==> src/rtl/buzzer_tone_driver.sv <==
// Per-zone square-wave piezo driver gated into fixed on/off beep bursts.
// Optional BUZZER_BEEP_COUNT_EN builds a saturating burst counter; otherwise beep_count is tied to 0.
module buzzer_tone_driver #(
  parameter int DIV1     = 4,
  parameter int DIV2     = 6,
  parameter int DIV3     = 8,
  parameter int BEEP_ON  = 32,
  parameter int BEEP_OFF = 16
) (
  input  logic       clk,
  input  logic       rst,
  input  logic [2:0] alarm_in,
  output logic       tone_out,
  output logic       active,
  output logic [1:0] zone,
  output logic [7:0] beep_count
);

  localparam logic [1:0] S_IDLE = 2'd0;
  localparam logic [1:0] S_ON   = 2'd1;
  localparam logic [1:0] S_OFF  = 2'd2;

  localparam logic [15:0] ON_LAST  = 16'(BEEP_ON - 1);
  localparam logic [15:0] OFF_LAST = 16'(BEEP_OFF - 1);

  logic [1:0]  state_q, state_d;
  logic [15:0] phase_q, phase_d;
  logic [15:0] tone_cnt_q, tone_cnt_d;
  logic        tone_q, tone_d;
  logic        active_q, active_d;
  logic [1:0]  zone_q, zone_d;
  logic [1:0]  pri_zone;
  logic [15:0] div_last;

  always_comb begin
    pri_zone = 2'd0;
    if (alarm_in[0])      pri_zone = 2'd1;
    else if (alarm_in[1]) pri_zone = 2'd2;
    else if (alarm_in[2]) pri_zone = 2'd3;
  end

  always_comb begin
    case (zone_q)
      2'd1:    div_last = 16'(DIV1 - 1);
      2'd2:    div_last = 16'(DIV2 - 1);
      default: div_last = 16'(DIV3 - 1);
    endcase
  end

  always_comb begin
    state_d    = state_q;
    phase_d    = phase_q;
    tone_cnt_d = tone_cnt_q;
    tone_d     = tone_q;
    zone_d     = zone_q;
    case (state_q)
      S_IDLE: begin
        tone_d = 1'b0;
        if (alarm_in != 3'b000) begin
          state_d    = S_ON;
          zone_d     = pri_zone;
          phase_d    = 16'd0;
          tone_cnt_d = 16'd0;
        end
      end
      S_ON: begin
        if (tone_cnt_q == div_last) begin
          tone_d     = ~tone_q;
          tone_cnt_d = 16'd0;
        end else begin
          tone_cnt_d = tone_cnt_q + 16'd1;
        end
        // An odd toggle count would leave the pin high; the gap always starts low.
        if (phase_q == ON_LAST) begin
          state_d = S_OFF;
          phase_d = 16'd0;
          tone_d  = 1'b0;
        end else begin
          phase_d = phase_q + 16'd1;
        end
      end
      S_OFF: begin
        tone_d = 1'b0;
        if (phase_q == OFF_LAST) begin
          phase_d = 16'd0;
          if (alarm_in != 3'b000) begin
            state_d    = S_ON;
            zone_d     = pri_zone;
            tone_cnt_d = 16'd0;
          end else begin
            state_d = S_IDLE;
            zone_d  = 2'd0;
          end
        end else begin
          phase_d = phase_q + 16'd1;
        end
      end
      default: begin
        state_d = S_IDLE;
        zone_d  = 2'd0;
        tone_d  = 1'b0;
        phase_d = 16'd0;
      end
    endcase
    active_d = (state_d != S_IDLE);
  end

  always_ff @(posedge clk) begin
    if (rst) begin
      state_q    <= S_IDLE;
      phase_q    <= 16'd0;
      tone_cnt_q <= 16'd0;
      tone_q     <= 1'b0;
      active_q   <= 1'b0;
      zone_q     <= 2'd0;
    end else begin
      state_q    <= state_d;
      phase_q    <= phase_d;
      tone_cnt_q <= tone_cnt_d;
      tone_q     <= tone_d;
      active_q   <= active_d;
      zone_q     <= zone_d;
    end
  end

  assign tone_out = tone_q;
  assign active   = active_q;
  assign zone     = zone_q;

`ifdef BUZZER_BEEP_COUNT_EN
  logic       burst_start;
  logic [7:0] beep_count_q, beep_count_d;

  assign burst_start = (state_q != S_ON) && (state_d == S_ON);

  always_comb begin
    beep_count_d = beep_count_q;
    if (burst_start && (beep_count_q != 8'hFF)) beep_count_d = beep_count_q + 8'd1;
  end

  always_ff @(posedge clk) begin
    if (rst) beep_count_q <= 8'd0;
    else     beep_count_q <= beep_count_d;
  end

  assign beep_count = beep_count_q;
`else
  assign beep_count = 8'd0;
`endif

endmodule

==> config.mk <==
export PLATFORM = ihp-sg13g2
export DESIGN_NAME = buzzer_tone_driver
export DESIGN_NICKNAME = d
export VERILOG_FILES = /design/src/rtl/buzzer_tone_driver.sv
export SDC_FILE = /design/constraint.sdc
export NUM_CORES = 1
export LEC_CHECK = 0
export BUFFER_PORTS_ARGS = -buffer_cell sg13g2_buf_2
export CAP_MARGIN = 20
export CORE_ASPECT_RATIO = 0.8
export CORE_MARGIN = 30
export CORE_UTILIZATION = 28
export CTS_BUF_LIST = sg13g2_buf_16
export DETAILED_ROUTE_END_ITERATION = 8
export GPL_TIMING_DRIVEN = 0
export HOLD_SLACK_MARGIN = 0.03
export PLACE_DENSITY = 0.44
export SETUP_SLACK_MARGIN = 0.05
export SYNTH_ARGS = -nofsm -noshare
export SYNTH_HDL_FRONTEND = slang
export SYNTH_SLANG_ARGS = --single-unit
==> constraint.sdc <==
create_clock -name clk -period 1.8 [get_ports clk]
set_input_delay 0.27 -clock clk [delete_from_list [all_inputs] [get_ports clk]]
set_output_delay 0.27 -clock clk [all_outputs]
set_load 0.02 [all_outputs]
### Word-level counts from Yosys, hierarchy flattened

Cells that the tools add are included.

| word-level totals | value |
|---|---|
| output and inout port bits | 12 |
| bits in registers | 38 |
| word-level logic and storage cells | 47 |
| input port bits | 5 |

| operators by class | value |
|---|---|
| bitwise gates (word level) | 2 |
| multiplexer cells | 21 |
| equality and inequality tests | 9 |
| add/sub/neg operators | 2 |
| reductions and logical operators | 7 |

Operators with widths:

| kind | number |
|---|---|
| 16-bit 2-to-1 mux | 6 |
| 16-bit one-hot mux with 3 select lines | 2 |
| 16-bit by 1-bit adder with 16-bit output (second input constant) | 2 |
| 2-bit 2-to-1 mux | 9 |
| 16-bit == test | 1 |
| 16-bit by 4-bit == test with 1-bit output (second input constant) | 1 |
| 16-bit by 5-bit == test with 1-bit output (second input constant) | 1 |
| 2-bit one-hot mux with 3 select lines | 2 |
| 3-bit one-hot mux with 2 select lines | 1 |
| 3-bit nonzero test | 2 |
| 2-bit by 1-bit == test with 1-bit output (second input constant) | 2 |
| 2-bit == test (second input constant) | 2 |
| 2-bit inequality test (second input constant) | 2 |
| 3-bit AND reduction | 1 |
| 3-bit OR reduction | 1 |
| 2-bit logical NOT | 1 |
| 1-bit inverter | 2 |
| 2-bit AND reduction | 1 |
| 2-bit nonzero test | 1 |
| 1-bit 2-to-1 mux | 1 |

### Longest topological paths before layout

Gate-level depths: netlist of run 1.

| depth | value |
|---|---|
| depth in word-level cells | 6 |
| depth in mapped cells | 7 |
| mapped depth without buffers | 6 |

### Least setup slack after synthesis of run 1

Ideal clock, no wire load.

| timing | value |
|---|---|
| kind | register -> register |
| start | register phase_q[4] |
| end | register tone_cnt_q[15] |
| path slack | 0.568 ns |
| buffers on the path | 1 |
| period minus slack after synthesis | 1.232 ns |
| data required time | 1.678 ns |
| library setup time | 0.122 ns |
| arrival time | 1.110 ns |
| stages on the path, launching flop included | 8 |
| cell sequence | dfrbpq_1 -> nor4_2 -> nand4_1 -> and2_1 -> buf_4 -> nor4_2 -> a21o_1 -> a21oi_1 |

| between the ends | value |
|---|---|
| word-level cells in the longest chain between the ends | 3 |

RTL lines:

| item | RTL line | source |
|---|---|---|
| start, declared | 27 | `logic [15:0] phase_q, phase_d;` |
| start signal, assigned | 118 | `phase_q <= phase_d;` |
| 16-bit by 4-bit == test with 1-bit output | 84 | `if (phase_q == OFF_LAST) begin` |
| 2-bit inequality test (no line) | - |  |
| 2-bit AND reduction (no line) | - |  |
| end signal, assigned | 119 | `tone_cnt_q <= tone_cnt_d;` |
| end, declared | 28 | `logic [15:0] tone_cnt_q, tone_cnt_d;` |

No other way between the ends.
A chain may end at the register's enable or synchronous reset.

### Worst setup path in the final report of run 1

| timing | value |
|---|---|
| start | register phase_q[4] |
| end | register tone_cnt_q[13] |

Same word-level chain as after synthesis.

==> results by group, run 1 <==
Routing
  • WL/cell: 21.3 um
  • DRT Pass-1 Iters: 4
  • Vias: 1728
  • Initial drt markers: 69
  • DRT antenna net count: 0
  • DRC viols: 0
  • Final wirelength: 6.79 mm
  • Vias per inst: 5.42

GRT
  • Vias in the first global route: 1833
  • Aggregate global routing overflow: 0
  • Pin count of the biggest net entering global routing: 9
  • Initial antenna violation count: 0
  • Total track usage: 0.0303
  • First-pass GRT wire length: 11.0 mm

Timing
  • Max-fanout violation count: 0
  • Setup_tns: 0 ns
  • Max Slew Vio Count: 0
  • Min Tclk post-route: 1.52 ns
  • Final setup viols: 0
  • Fin crit share: 0.846
  • Worst Tran Pin Value: 0.370 ns
  • Final Hold Viols: 0
  • RSZ-0062 raised after global routing: no
  • Peak Freq: 0.657 GHz
  • Slew margin rel.: 0.852
  • Clock skew: 0.00414 ns

Logic synthesis
  • #FFs+latches synth: 38
  • Cells after synthesis: 250
  • Avg Cell Area, Syn: 15.9 um2
  • Syn. warnings: 1
  • Yosys cell types: 32
  • Sequential fraction of the synthesis area: 0.469
  • Syn Std Cell Area: 3970 um2

Power and ir drop
  • Power consumption: 0.00229 W
  • Power Dens Cells: 474 nW/um2
  • Max rail drop VDD: 7.80 mV
  • Pleak: 591 nW

Min path
  • Min-delay worst type: flop to flop

Clock network
  • CTS buffer count: 9
  • CTS root buf: buf_16
  • CTS sink count: 38
  • Depth of the CTS H-tree: 3
  • CTS tree: built
  • CTS Buffer Depth: 2
  • Clock-pin slew on the worst setup and hold paths: 0.02 ns
  • Skew-Pair Late Insertion Delay: 0.16 ns

Placed design
  • GPL Wtd Cong: 0.487
  • Port Buf Inserts: 7
  • HPWL Detailed: 5.17 mm
  • Area after DPL: 4400 um2

Finish
  • Layout net count: 324
  • # diodes: 0
  • Fin area: 4830 um2
  • Share of cells above drive strength 1: 0.0972
  • Synthesis-to-finish area growth: 21.6%

Floorplan
  • # IOs: 17
  • Die ar.: 32200 um2
  • FP Rows: 28
  • Die Ht: 167 um
  • Initial core utilization: 0.283
  • Die width: 193 um
  • TAP cells: 0
  • CORE AREA: 14000 um2

Job
  • Max-cap viol count: 0

Status
  • Status: completed

Worst setup path
  • WS Path Type: flop to flop
  • CP Data Required Time: 1.84 ns
  • CP endpoint kind: flop
  • Worst Path Arrival: 1.56 ns
  • Max Fanout on Critical Path: 8
  • Startpoint Class: flop
[cell usage in the layout, fill, tap and decap left out, types with 8 or more instances in the layout]
cell / count
tielo: 8
xor2_1: 16
nand2_1: 16
nor3_1: 9
xnor2_1: 10
a21oi_1: 11
buf_2: 12
o21ai_1: 10
inv_1: 12
tiehi: 38
buf_1: 18
nor2_1: 43
nand4_1: 9
dfrbpq_1: 38
buf_16: 9
nand3_1: 12
[worst paths after layout]
kind | startpoint | end | slack, ns | depth (start not counted)
worst max register to register | phase_q[4] | tone_cnt_q[13] | 0.28 | 7
worst min register to register | tone_cnt_q[13] | tone_cnt_q[13] | 0.34 | 2
worst min-delay path | tone_cnt_q[13] | tone_cnt_q[13] | 0.34 | 2
worst max-delay path | phase_q[4] | tone_cnt_q[13] | 0.28 | 7
[flip-flops by register name (all words and copies together), names as in the netlist]
| register | cells |
|---|---|
| active | 1 |
| state_q | 2 |
| tone_out | 1 |
| tone_cnt_q | 16 |
| zone | 2 |
| phase_q | 16 |
[layout make-up]
cell class                 instances  area [um2]
fill                             925        9200
multi-input combinational        182        1900
sequential                        38        1860
clock buffer                       9         408
tie                               46         334
buffer                            17         138
timing repair buffer              14         116
inverter                          11        61.7
clock inverter                     2        10.9
[per-layer routing]
metal | GRT usage | vias to the layer above | share of wire | wire [um]
Metal2 | 0.0617 | 742 | 0.47 | 3210
Metal5 | 0 | - | 0 | 0
Metal3 | 0.0592 | 14 | 0.52 | 3560
Metal4 | 0 | 0 | 0.0038 | 26
Metal1 | - | 972 | - | -
[synthesized netlist by cell type]
cell | instances | share of area
buf_2 | 4 | 0.0091
dfrbpq_1 | 38 | 0.47
nand2b_1 | 1 | 0.0023
inv_1 | 11 | 0.015
or2_1 | 1 | 0.0023
xor2_1 | 16 | 0.059
buf_1 | 12 | 0.022
or4_1 | 1 | 0.0037
a21o_1 | 6 | 0.019
o21ai_1 | 10 | 0.023
nor2_1 | 43 | 0.079
nand2_1 | 16 | 0.029
or3_1 | 2 | 0.0064
a21oi_1 | 11 | 0.025
nand2_2 | 1 | 0.0027
nand3_1 | 12 | 0.027
mux2_1 | 3 | 0.014
a221oi_1 | 1 | 0.0037
and2_1 | 4 | 0.0091
tielo | 1 | 0.0018
and3_1 | 3 | 0.0096
xnor2_1 | 10 | 0.037
nor3_2 | 1 | 0.0041
a22oi_1 | 5 | 0.014
nor2b_1 | 3 | 0.0069
and4_1 | 2 | 0.0073
nor3_1 | 9 | 0.021
nor4_2 | 6 | 0.033
nor4_1 | 6 | 0.016
buf_4 | 1 | 0.0037
tiehi | 1 | 0.0018
nand4_1 | 9 | 0.025
[power breakdown]
group,switching [W],internal [W]
clock,0.000295,0.000728
sequential,0.00000878,0.00116
combinational,0.0000637,0.0000332
total,0.000367,0.00192
[critical path: stages (launching register included)]
cell	delay, ns
dfrbpq_1	0.24
nor4_2	0.16
nand4_1	0.25
nand2_1	0.19
a21o_1	0.20
buf_1	0.12
buf_1	0.17
nor2_1	0.07
[metrics by stage]
stage	utilization	hold WS (ns)	setup slack [ns]	instances
floorplan	-	0.308	0.568	294
global placement	0.310	0.327	0.287	301
detailed placement	0.314	0.331	0.183	308
CTS	0.344	0.339	0.163	319
global route	0.344	0.349	0.0776	319
finish	0.344	0.337	0.277	319
[what timing repair did]
| item | 4_1_cts | 5_1_grt |
|---|---|---|
| resized for setup | 0 | 2 |
| endpoints found under the setup margin | 0 | 8 |
| hold buffers | 0 | 0 |
| setup buffers | 0 | 0 |
[logic make-up (layout without fill, tap and decap cells)]
family / count (synthesis) / count (layout) / share of synthesized area
and+or+nand+nor: 120 / 120 / 0.284
AOI/OAI and AO/OA: 33 / 33 / 0.0845
buffers and inverters: 28 / 53 / 0.0498
muxes: 3 / 3 / 0.0137
other: 2 / 46 / 0.00366
xor gates and xnor gates: 26 / 26 / 0.0951
DFF: 38 / 38 / 0.469
No activity file was read; power rests on OpenSTA's default activity.
==> run 2, diff against run 1 <==
--- a/config.mk
+++ b/config.mk
@@ -14,7 +14,7 @@
 export DETAILED_ROUTE_END_ITERATION = 8
 export GPL_TIMING_DRIVEN = 0
 export HOLD_SLACK_MARGIN = 0.03
-export PLACE_DENSITY = 0.44
+export PLACE_DENSITY = 0.46
 export SETUP_SLACK_MARGIN = 0.05
 export SYNTH_ARGS = -nofsm -noshare
 export SYNTH_HDL_FRONTEND = slang
==> constraint.sdc (replaced) <==
create_clock -name clk -period 1.25 [get_ports clk]
set_input_delay 0.1875 -clock clk [delete_from_list [all_inputs] [get_ports clk]]
set_output_delay 0.1875 -clock clk [all_outputs]
set_load 0.02 [all_outputs]
==> results by group, run 2 (same netlist as run 1, synthesis figures left out) <==
Worst setup path
  • R2r worst-path depth: 8 (was 7)
  • CP Data Required Time: 1.29 ns (was 1.84 ns)
  • RR Startpoint: phase_q[12] (was phase_q[4])
  • Reg2reg setup slack: -0.13 ns (was 0.28 ns)
  • Startpoint Class: flop (unchanged)
  • WS Path Type: flop to flop (unchanged)
  • Worst Path Arrival: 1.42 ns (was 1.56 ns)
  • Max Fanout on Critical Path: 8 (unchanged)
  • CP endpoint kind: flop (unchanged)
  • Reg-to-reg endpoint: tone_cnt_q[9] (was tone_cnt_q[13])

Clock network
  • CTS tree: built (unchanged)
  • Clock-pin slew on the worst setup and hold paths: 0.02 ns (about the same)
  • Depth of the CTS H-tree: 3 (unchanged)
  • CTS sink count: 38 (unchanged)
  • CTS root buf: buf_16 (unchanged)
  • CTS buffer count: 9 (unchanged)
  • CTS Buffer Depth: 2 (unchanged)
  • Skew-Pair Late Insertion Delay: 0.16 ns (about the same)

Min path
  • Hold Startpoint: rst (was tone_cnt_q[13])
  • Worst hold endpoint: tone_cnt_q[3] (was tone_cnt_q[13])
  • Min-delay worst type: input port to flop (was flop to flop)
  • Hold Path Stages: 3 (was 2)

Timing
  • Fin crit share: 1.11 (was 0.846)
  • Final setup viols: 18 (was 0)
  • Final Hold Viols: 0 (unchanged)
  • Worst Tran Pin Value: 0.256 ns (was 0.370 ns)
  • Setup ws final: -0.133 ns (was 0.277 ns)
  • Max-fanout violation count: 0 (unchanged)
  • Slew margin rel.: 0.898 (was 0.852)
  • Clock skew: 0.00282 ns (was 0.00414 ns)
  • Min Tclk post-route: 1.38 ns (was 1.52 ns)
  • RSZ-0062 raised after global routing: yes (was no)
  • Peak Freq: 0.723 GHz (was 0.657 GHz)
  • Max Slew Vio Count: 0 (unchanged)

GRT
  • Layer carrying the most global-route usage: Metal2 (unchanged)
  • Metal2 GRT Util: 0.0751 (was 0.0617)
  • First-pass GRT wire length: 12.3 mm (was 11.0 mm)
  • Total track usage: 0.0335 (was 0.0303)
  • Metal3 Track Usage GR: 0.0587 (was 0.0592)
  • Aggregate global routing overflow: 0 (unchanged)
  • Pin count of the biggest net entering global routing: 9 (unchanged)
  • Vias in the first global route: 2047 (was 1833)
  • GR Util Metal4: 0.00162 (was 0)
  • Initial antenna violation count: 0 (unchanged)

Finish
  • Largest registers: phase_q (16), tone_cnt_q (16) (unchanged)
  • Synthesis-to-finish area growth: 47.8% (was 21.6%)
  • # diodes: 0 (unchanged)
  • Layout net count: 395 (was 324)
  • Most common cell after layout, fill and taps aside: buf_1 (was nor2_1)
  • Most frequent cells in the layout: buf_1 (64), tiehi (38), nor2_1 (29) (was nor2_1 (43), dfrbpq_1 (38), tiehi (38))
  • Share of cells above drive strength 1: 0.263 (was 0.0972)
  • Final core occ: 0.418 (was 0.344)

Power and ir drop
  • P_int: 0.00283 W (was 0.00192 W)
  • Net Sw Frac: 0.165 (was 0.160)
  • Seq pwr share: 0.497 (was 0.510)
  • Net Sw Power: 0.000558 W (was 0.000367 W)
  • Power consumption: 0.00339 W (was 0.00229 W)
  • Power Dens Cells: 578 nW/um2 (was 474 nW/um2)
  • Clock power share: 0.441 (was 0.447)
  • Logic pwr share: 0.062 (was 0.042)
  • Pleak: 537 nW (was 591 nW)
  • Max rail drop VDD: 7.14 mV (was 7.80 mV)

Routing
  • Vias: 2054 (was 1728)
  • Final wirelength: 7.90 mm (was 6.79 mm)
  • Initial drt markers: 71 (was 69)
  • Vias per inst: 5.20 (was 5.42)
  • DRT Pass-1 Iters: 4 (unchanged)
  • DRC viols: 0 (unchanged)
  • DRT antenna net count: 0 (unchanged)
  • WL/cell: 20.0 um (was 21.3 um)

Floorplan
  • # IOs: 17 (unchanged)
  • Die width: 193 um (unchanged)
  • Die ar.: 32200 um2 (unchanged)
  • TAP cells: 0 (unchanged)
  • Initial core utilization: 0.283 (unchanged)
  • Die Ht: 167 um (unchanged)
  • CORE AREA: 14000 um2 (unchanged)
  • FP Rows: 28 (unchanged)

Job
  • Max-cap viol count: 0 (unchanged)

Status
  • Status: finished, violations left (was completed)
  • Failing checks: setup timing

Placed design
  • GPL Wtd Cong: 0.489 (was 0.487)
  • HPWL Detailed: 5.08 mm (was 5.17 mm)
  • Port Buf Inserts: 7 (unchanged)
[run 2: cell count changes in the layout (fill, tap and decap cells not counted), moves of 8 or more]
cell and change:
buf_8 +12, nor2_2 +14, dfrbpq_2 +19, buf_2 +8, buf_1 +46, dfrbpq_1 -19
nor2_1 -14
[run 2: stage by stage]
| step | worst slack (ns) | instances | hold WS (ns) | setup TNS, ns | area [um2] |
|---|---|---|---|---|---|
| 6_report | -0.133 | 395 | 0.327 | -1.28 | 5870 |
| 5_1_grt | -0.220 | 395 | 0.343 | -3.13 | 5870 |
| 4_1_cts | -0.100 | 377 | 0.309 | -0.859 | 5500 |
| 3_5_place_dp | -0.377 | 308 | 0.328 | -7.18 | 4410 |
| 3_3_place_gp | -0.259 | 301 | 0.329 | -5.09 | 4360 |
| 2_1_floorplan | 0.0390 | 294 | 0.308 | 0 | 4300 |
[run 2: worst max path at each step]
stage | cells past startpoint | slack, ns | end | from
6_report | 8 | -0.13 | tone_cnt_q[9] | phase_q[12]
3_5_place_dp | 10 | -0.38 | phase_q[2] | state_q[0]
4_1_cts | 8 | -0.10 | tone_cnt_q[9] | phase_q[3]
3_3_place_gp | 6 | -0.26 | tone_cnt_q[14] | phase_q[13]
2_1_floorplan | 7 | 0.04 | tone_cnt_q[15] | phase_q[0]
5_1_grt | 8 | -0.22 | tone_cnt_q[9] | phase_q[12]
[run 2: worst max-delay path, cell delays in order, from the launching register on]
cell	delay (ns)
dfrbpq_2	0.19
nor4_2	0.17
nand4_1	0.20
buf_2	0.13
o21ai_1	0.10
buf_4	0.14
nand4_1	0.14
xor2_1	0.14
nor2_1	0.06
[run 2: final cells by class]
class | instances | area, um2
timing repair buffer | 85 | 893
buffer | 17 | 185
sequential | 38 | 1900
clock inverter | 7 | 38.1
inverter | 11 | 65.3
tie | 46 | 334
fill | 914 | 8150
clock buffer | 9 | 408
multi-input combinational | 182 | 2050
[run 2: routing by layer]
layer	wire (um)	up-vias
Metal5	0	-
Metal4	71	0
Metal3	3690	16
Metal2	4130	910
Metal1	-	1128
[run 2: power by group through the flow]
stage | Clock, W | Combinational [W] | Sequential, W
after floorplan | 0 | 0.0000957 | 0.00170
after global placement | 0 | 0.000131 | 0.00169
after detailed placement | 0 | 0.000137 | 0.00169
after CTS | 0.00153 | 0.000180 | 0.00168
after global routing | 0.00158 | 0.000231 | 0.00168
final | 0.00150 | 0.000210 | 0.00168
[run 2: repair_timing]
item / CTS / global route
hold buffers: 0 / 0
resized for setup: 49 / 40
endpoints found under the setup margin: 33 / 37
cloned: 0 / 0
setup buffers: 58 / 32
pin swaps: 35 / 30
==> run 3, diff against run 2 <==
--- a/config.mk
+++ b/config.mk
@@ -14,7 +14,7 @@
 export DETAILED_ROUTE_END_ITERATION = 8
 export GPL_TIMING_DRIVEN = 0
 export HOLD_SLACK_MARGIN = 0.03
-export PLACE_DENSITY = 0.46
+export PLACE_DENSITY = 0.44
 export SETUP_SLACK_MARGIN = 0.05
 export SYNTH_ARGS = -nofsm -noshare
 export SYNTH_HDL_FRONTEND = slang
==> constraint.sdc (replaced) <==
create_clock -name clk -period 1.3 [get_ports clk]
set_input_delay 0.195 -clock clk [delete_from_list [all_inputs] [get_ports clk]]
set_output_delay 0.195 -clock clk [all_outputs]
set_load 0.02 [all_outputs]
==> results by group, run 3 (same netlist as run 1, synthesis figures left out) <==
GRT
  • Total track usage: 0.0332 (was 0.0335)
  • Pin count of the biggest net entering global routing: 9 (unchanged)
  • Initial antenna violation count: 0 (unchanged)
  • First-pass GRT wire length: 12.1 mm (was 12.3 mm)
  • Vias in the first global route: 2025 (was 2047)
  • Aggregate global routing overflow: 0 (unchanged)

Floorplan
  • TAP cells: 0 (unchanged)
  • FP Rows: 28 (unchanged)
  • Initial core utilization: 0.283 (unchanged)
  • # IOs: 17 (unchanged)
  • Die width: 193 um (unchanged)
  • Die ar.: 32200 um2 (unchanged)
  • Die Ht: 167 um (unchanged)
  • CORE AREA: 14000 um2 (unchanged)

Job
  • Max-cap viol count: 0 (unchanged)

Worst setup path
  • Buf+Inv Stages, Crit Path: 2 (unchanged)
  • CP endpoint kind: flop (unchanged)
  • Most Frequent Cell on Critical Path: nand4_1 (unchanged)
  • Startpoint Class: flop (unchanged)
  • Slowest CP cell: nand4_1 (unchanged)
  • Max Fanout on Critical Path: 8 (unchanged)
  • Kind of cell adding the most delay to the critical path: simple AND/OR/NAND/NOR gates (unchanged)
  • Worst path max stage delay: 0.20 ns (about the same)
  • CP Data Required Time: 1.34 ns (was 1.29 ns)
  • Worst Path Arrival: 1.41 ns (was 1.42 ns)
  • WS Path Type: flop to flop (unchanged)
  • Worst path cell trace: nor4_2 > nand4_1 > buf_2 > o21ai_1 > buf_4 > nand4_1 > xor2_1 > nor2_1 (unchanged)

Routing
  • DRC viols: 0 (unchanged)
  • Final wirelength: 7.64 mm (was 7.90 mm)
  • Vias: 1913 (was 2054)
  • WL/cell: 20.8 um (was 20.0 um)
  • DRT Pass-1 Iters: 4 (unchanged)
  • DRT antenna net count: 0 (unchanged)
  • WL Metal3: 3.81 mm (was 3.69 mm)
  • Initial drt markers: 92 (was 71)
  • DR WL Metal4: 47 um (was 71 um)
  • Vias per inst: 5.21 (was 5.20)
  • Metal2 wire length: 3.79 mm (was 4.13 mm)

Finish
  • Synthesis-to-finish area growth: 39.6% (was 47.8%)
  • Filler cells: 900 (was 914)
  • # diodes: 0 (unchanged)
  • Layout net count: 372 (was 395)
  • Most frequent cells in the layout: buf_1 (46), tiehi (38), nor2_1 (35) (was buf_1 (64), tiehi (38), nor2_1 (29))
  • Final core occ: 0.395 (was 0.418)
  • Largest registers: phase_q (16), tone_cnt_q (16) (unchanged)
  • Fin area: 5540 um2 (was 5870 um2)
  • Most common cell after layout, fill and taps aside: buf_1 (unchanged)
  • Share of cells above drive strength 1: 0.223 (was 0.263)

Placed design
  • Port Buf Inserts: 7 (unchanged)
  • HPWL Detailed: 5.17 mm (was 5.08 mm)
  • Post-Place Setup Slack: -0.317 ns (was -0.377 ns)
  • Area after DPL: 4400 um2 (was 4410 um2)
  • GPL Wtd Cong: 0.487 (was 0.489)

Timing
  • Final Hold Viols: 0 (unchanged)
  • Worst Tran Pin Value: 0.321 ns (was 0.256 ns)
  • Max-fanout violation count: 0 (unchanged)
  • Hold_ws: 0.316 ns (was 0.327 ns)
  • Min Tclk post-route: 1.37 ns (was 1.38 ns)
  • RSZ-0062 raised after global routing: yes (unchanged)
  • Clock skew: 0.00311 ns (was 0.00282 ns)
  • Final setup viols: 13 (was 18)
  • Slew margin rel.: 0.872 (was 0.898)
  • Max Slew Vio Count: 0 (unchanged)
  • Peak Freq: 0.729 GHz (was 0.723 GHz)
  • Setup ws final: -0.0719 ns (was -0.133 ns)
  • Fin crit share: 1.06 (was 1.11)

Clock network
  • Skew-Pair Late Insertion Delay: 0.16 ns (about the same)
  • CTS sink count: 38 (unchanged)
  • Clock-pin slew on the worst setup and hold paths: 0.02 ns (about the same)
  • CTS tree: built (unchanged)
  • Depth of the CTS H-tree: 3 (unchanged)
  • CTS Buffer Depth: 2 (unchanged)
  • CTS root buf: buf_16 (unchanged)
  • CTS buffer count: 9 (unchanged)

Power and ir drop
  • Power Dens Cells: 581 nW/um2 (was 578 nW/um2)
  • Pleak: 559 nW (was 537 nW)
  • Max rail drop VDD: 28.0 mV (was 7.14 mV)
  • Power consumption: 0.00322 W (was 0.00339 W)

Status
  • Failing checks: setup timing (unchanged)
  • Status: finished, violations left (unchanged)

Min path
  • Min-delay worst type: input port to flop (unchanged)
==> run 3: cell count changes in the layout (fill, tap and decap cells not counted), moves of 5 or more <==
cell / change
buf_1: -18
nor2_1: +6
nor2_2: -6
inv_1: -5
nor4_1: +5
nor4_2: -5
==> run 3: layer usage <==
metal,vias to the layer above,share of wire,global-route usage
Metal1,1079,-,-
Metal2,819,0.50,0.0706
Metal3,15,0.50,0.0625
Metal4,0,0.0062,0
Metal5,-,0,0
==> run 3: final timing paths <==
check	start	to	slack (ns)	depth (start not counted)
hold / removal	rst	tone_cnt_q[3]	0.32	3
setup reg to reg	phase_q[11]	tone_cnt_q[9]	-0.07	8
hold reg to reg	tone_cnt_q[14]	tone_cnt_q[15]	0.34	2
setup / recovery	phase_q[11]	tone_cnt_q[9]	-0.07	8
==> run 3: area by class of cell <==
class	count	area, um2	area share
Buffer	17	200	0.0360
Clock buffer	9	408	0.0736
Clock inverter	2	10.9	0.00196
Inverter	11	65.3	0.0118
Multi-Input combinational cell	182	1970	0.355
Sequential cell	38	1890	0.341
Tie cell	46	334	0.0602
Timing Repair Buffer	62	666	0.120
==> run 3: worst reg2reg max path: cells and delay by family (launching register included) <==
kind	cells	stage delay [ns]
flops	1	0.19
xor+xnor	1	0.14
simple gates	4	0.56
compound gates	1	0.09
buf+inv	2	0.26
==> run 3: what timing repair did <==
action / in CTS / in global routing
gates cloned: 0 / 0
pin swaps: 34 / 25
hold buffers: 0 / 0
setup buffers: 46 / 11
resized for setup: 48 / 25
setup endpoints to repair: 32 / 32
==> run 3: metrics by stage <==
step,TNS (ns),std cells
after floorplan,0,294
after global placement,-3.71,301
after detailed placement,-5.53,308
after CTS,-0.295,362
after global routing,-2.27,367
final,-0.455,367
==> run 3: report_power, final <==
group	switching [W]	total, W	internal [W]
logic	0.000101	0.000182	0.0000803
registers	0.0000106	0.00162	0.00161
clock network	0.000412	0.00142	0.00101
total	0.000524	0.00322	0.00270
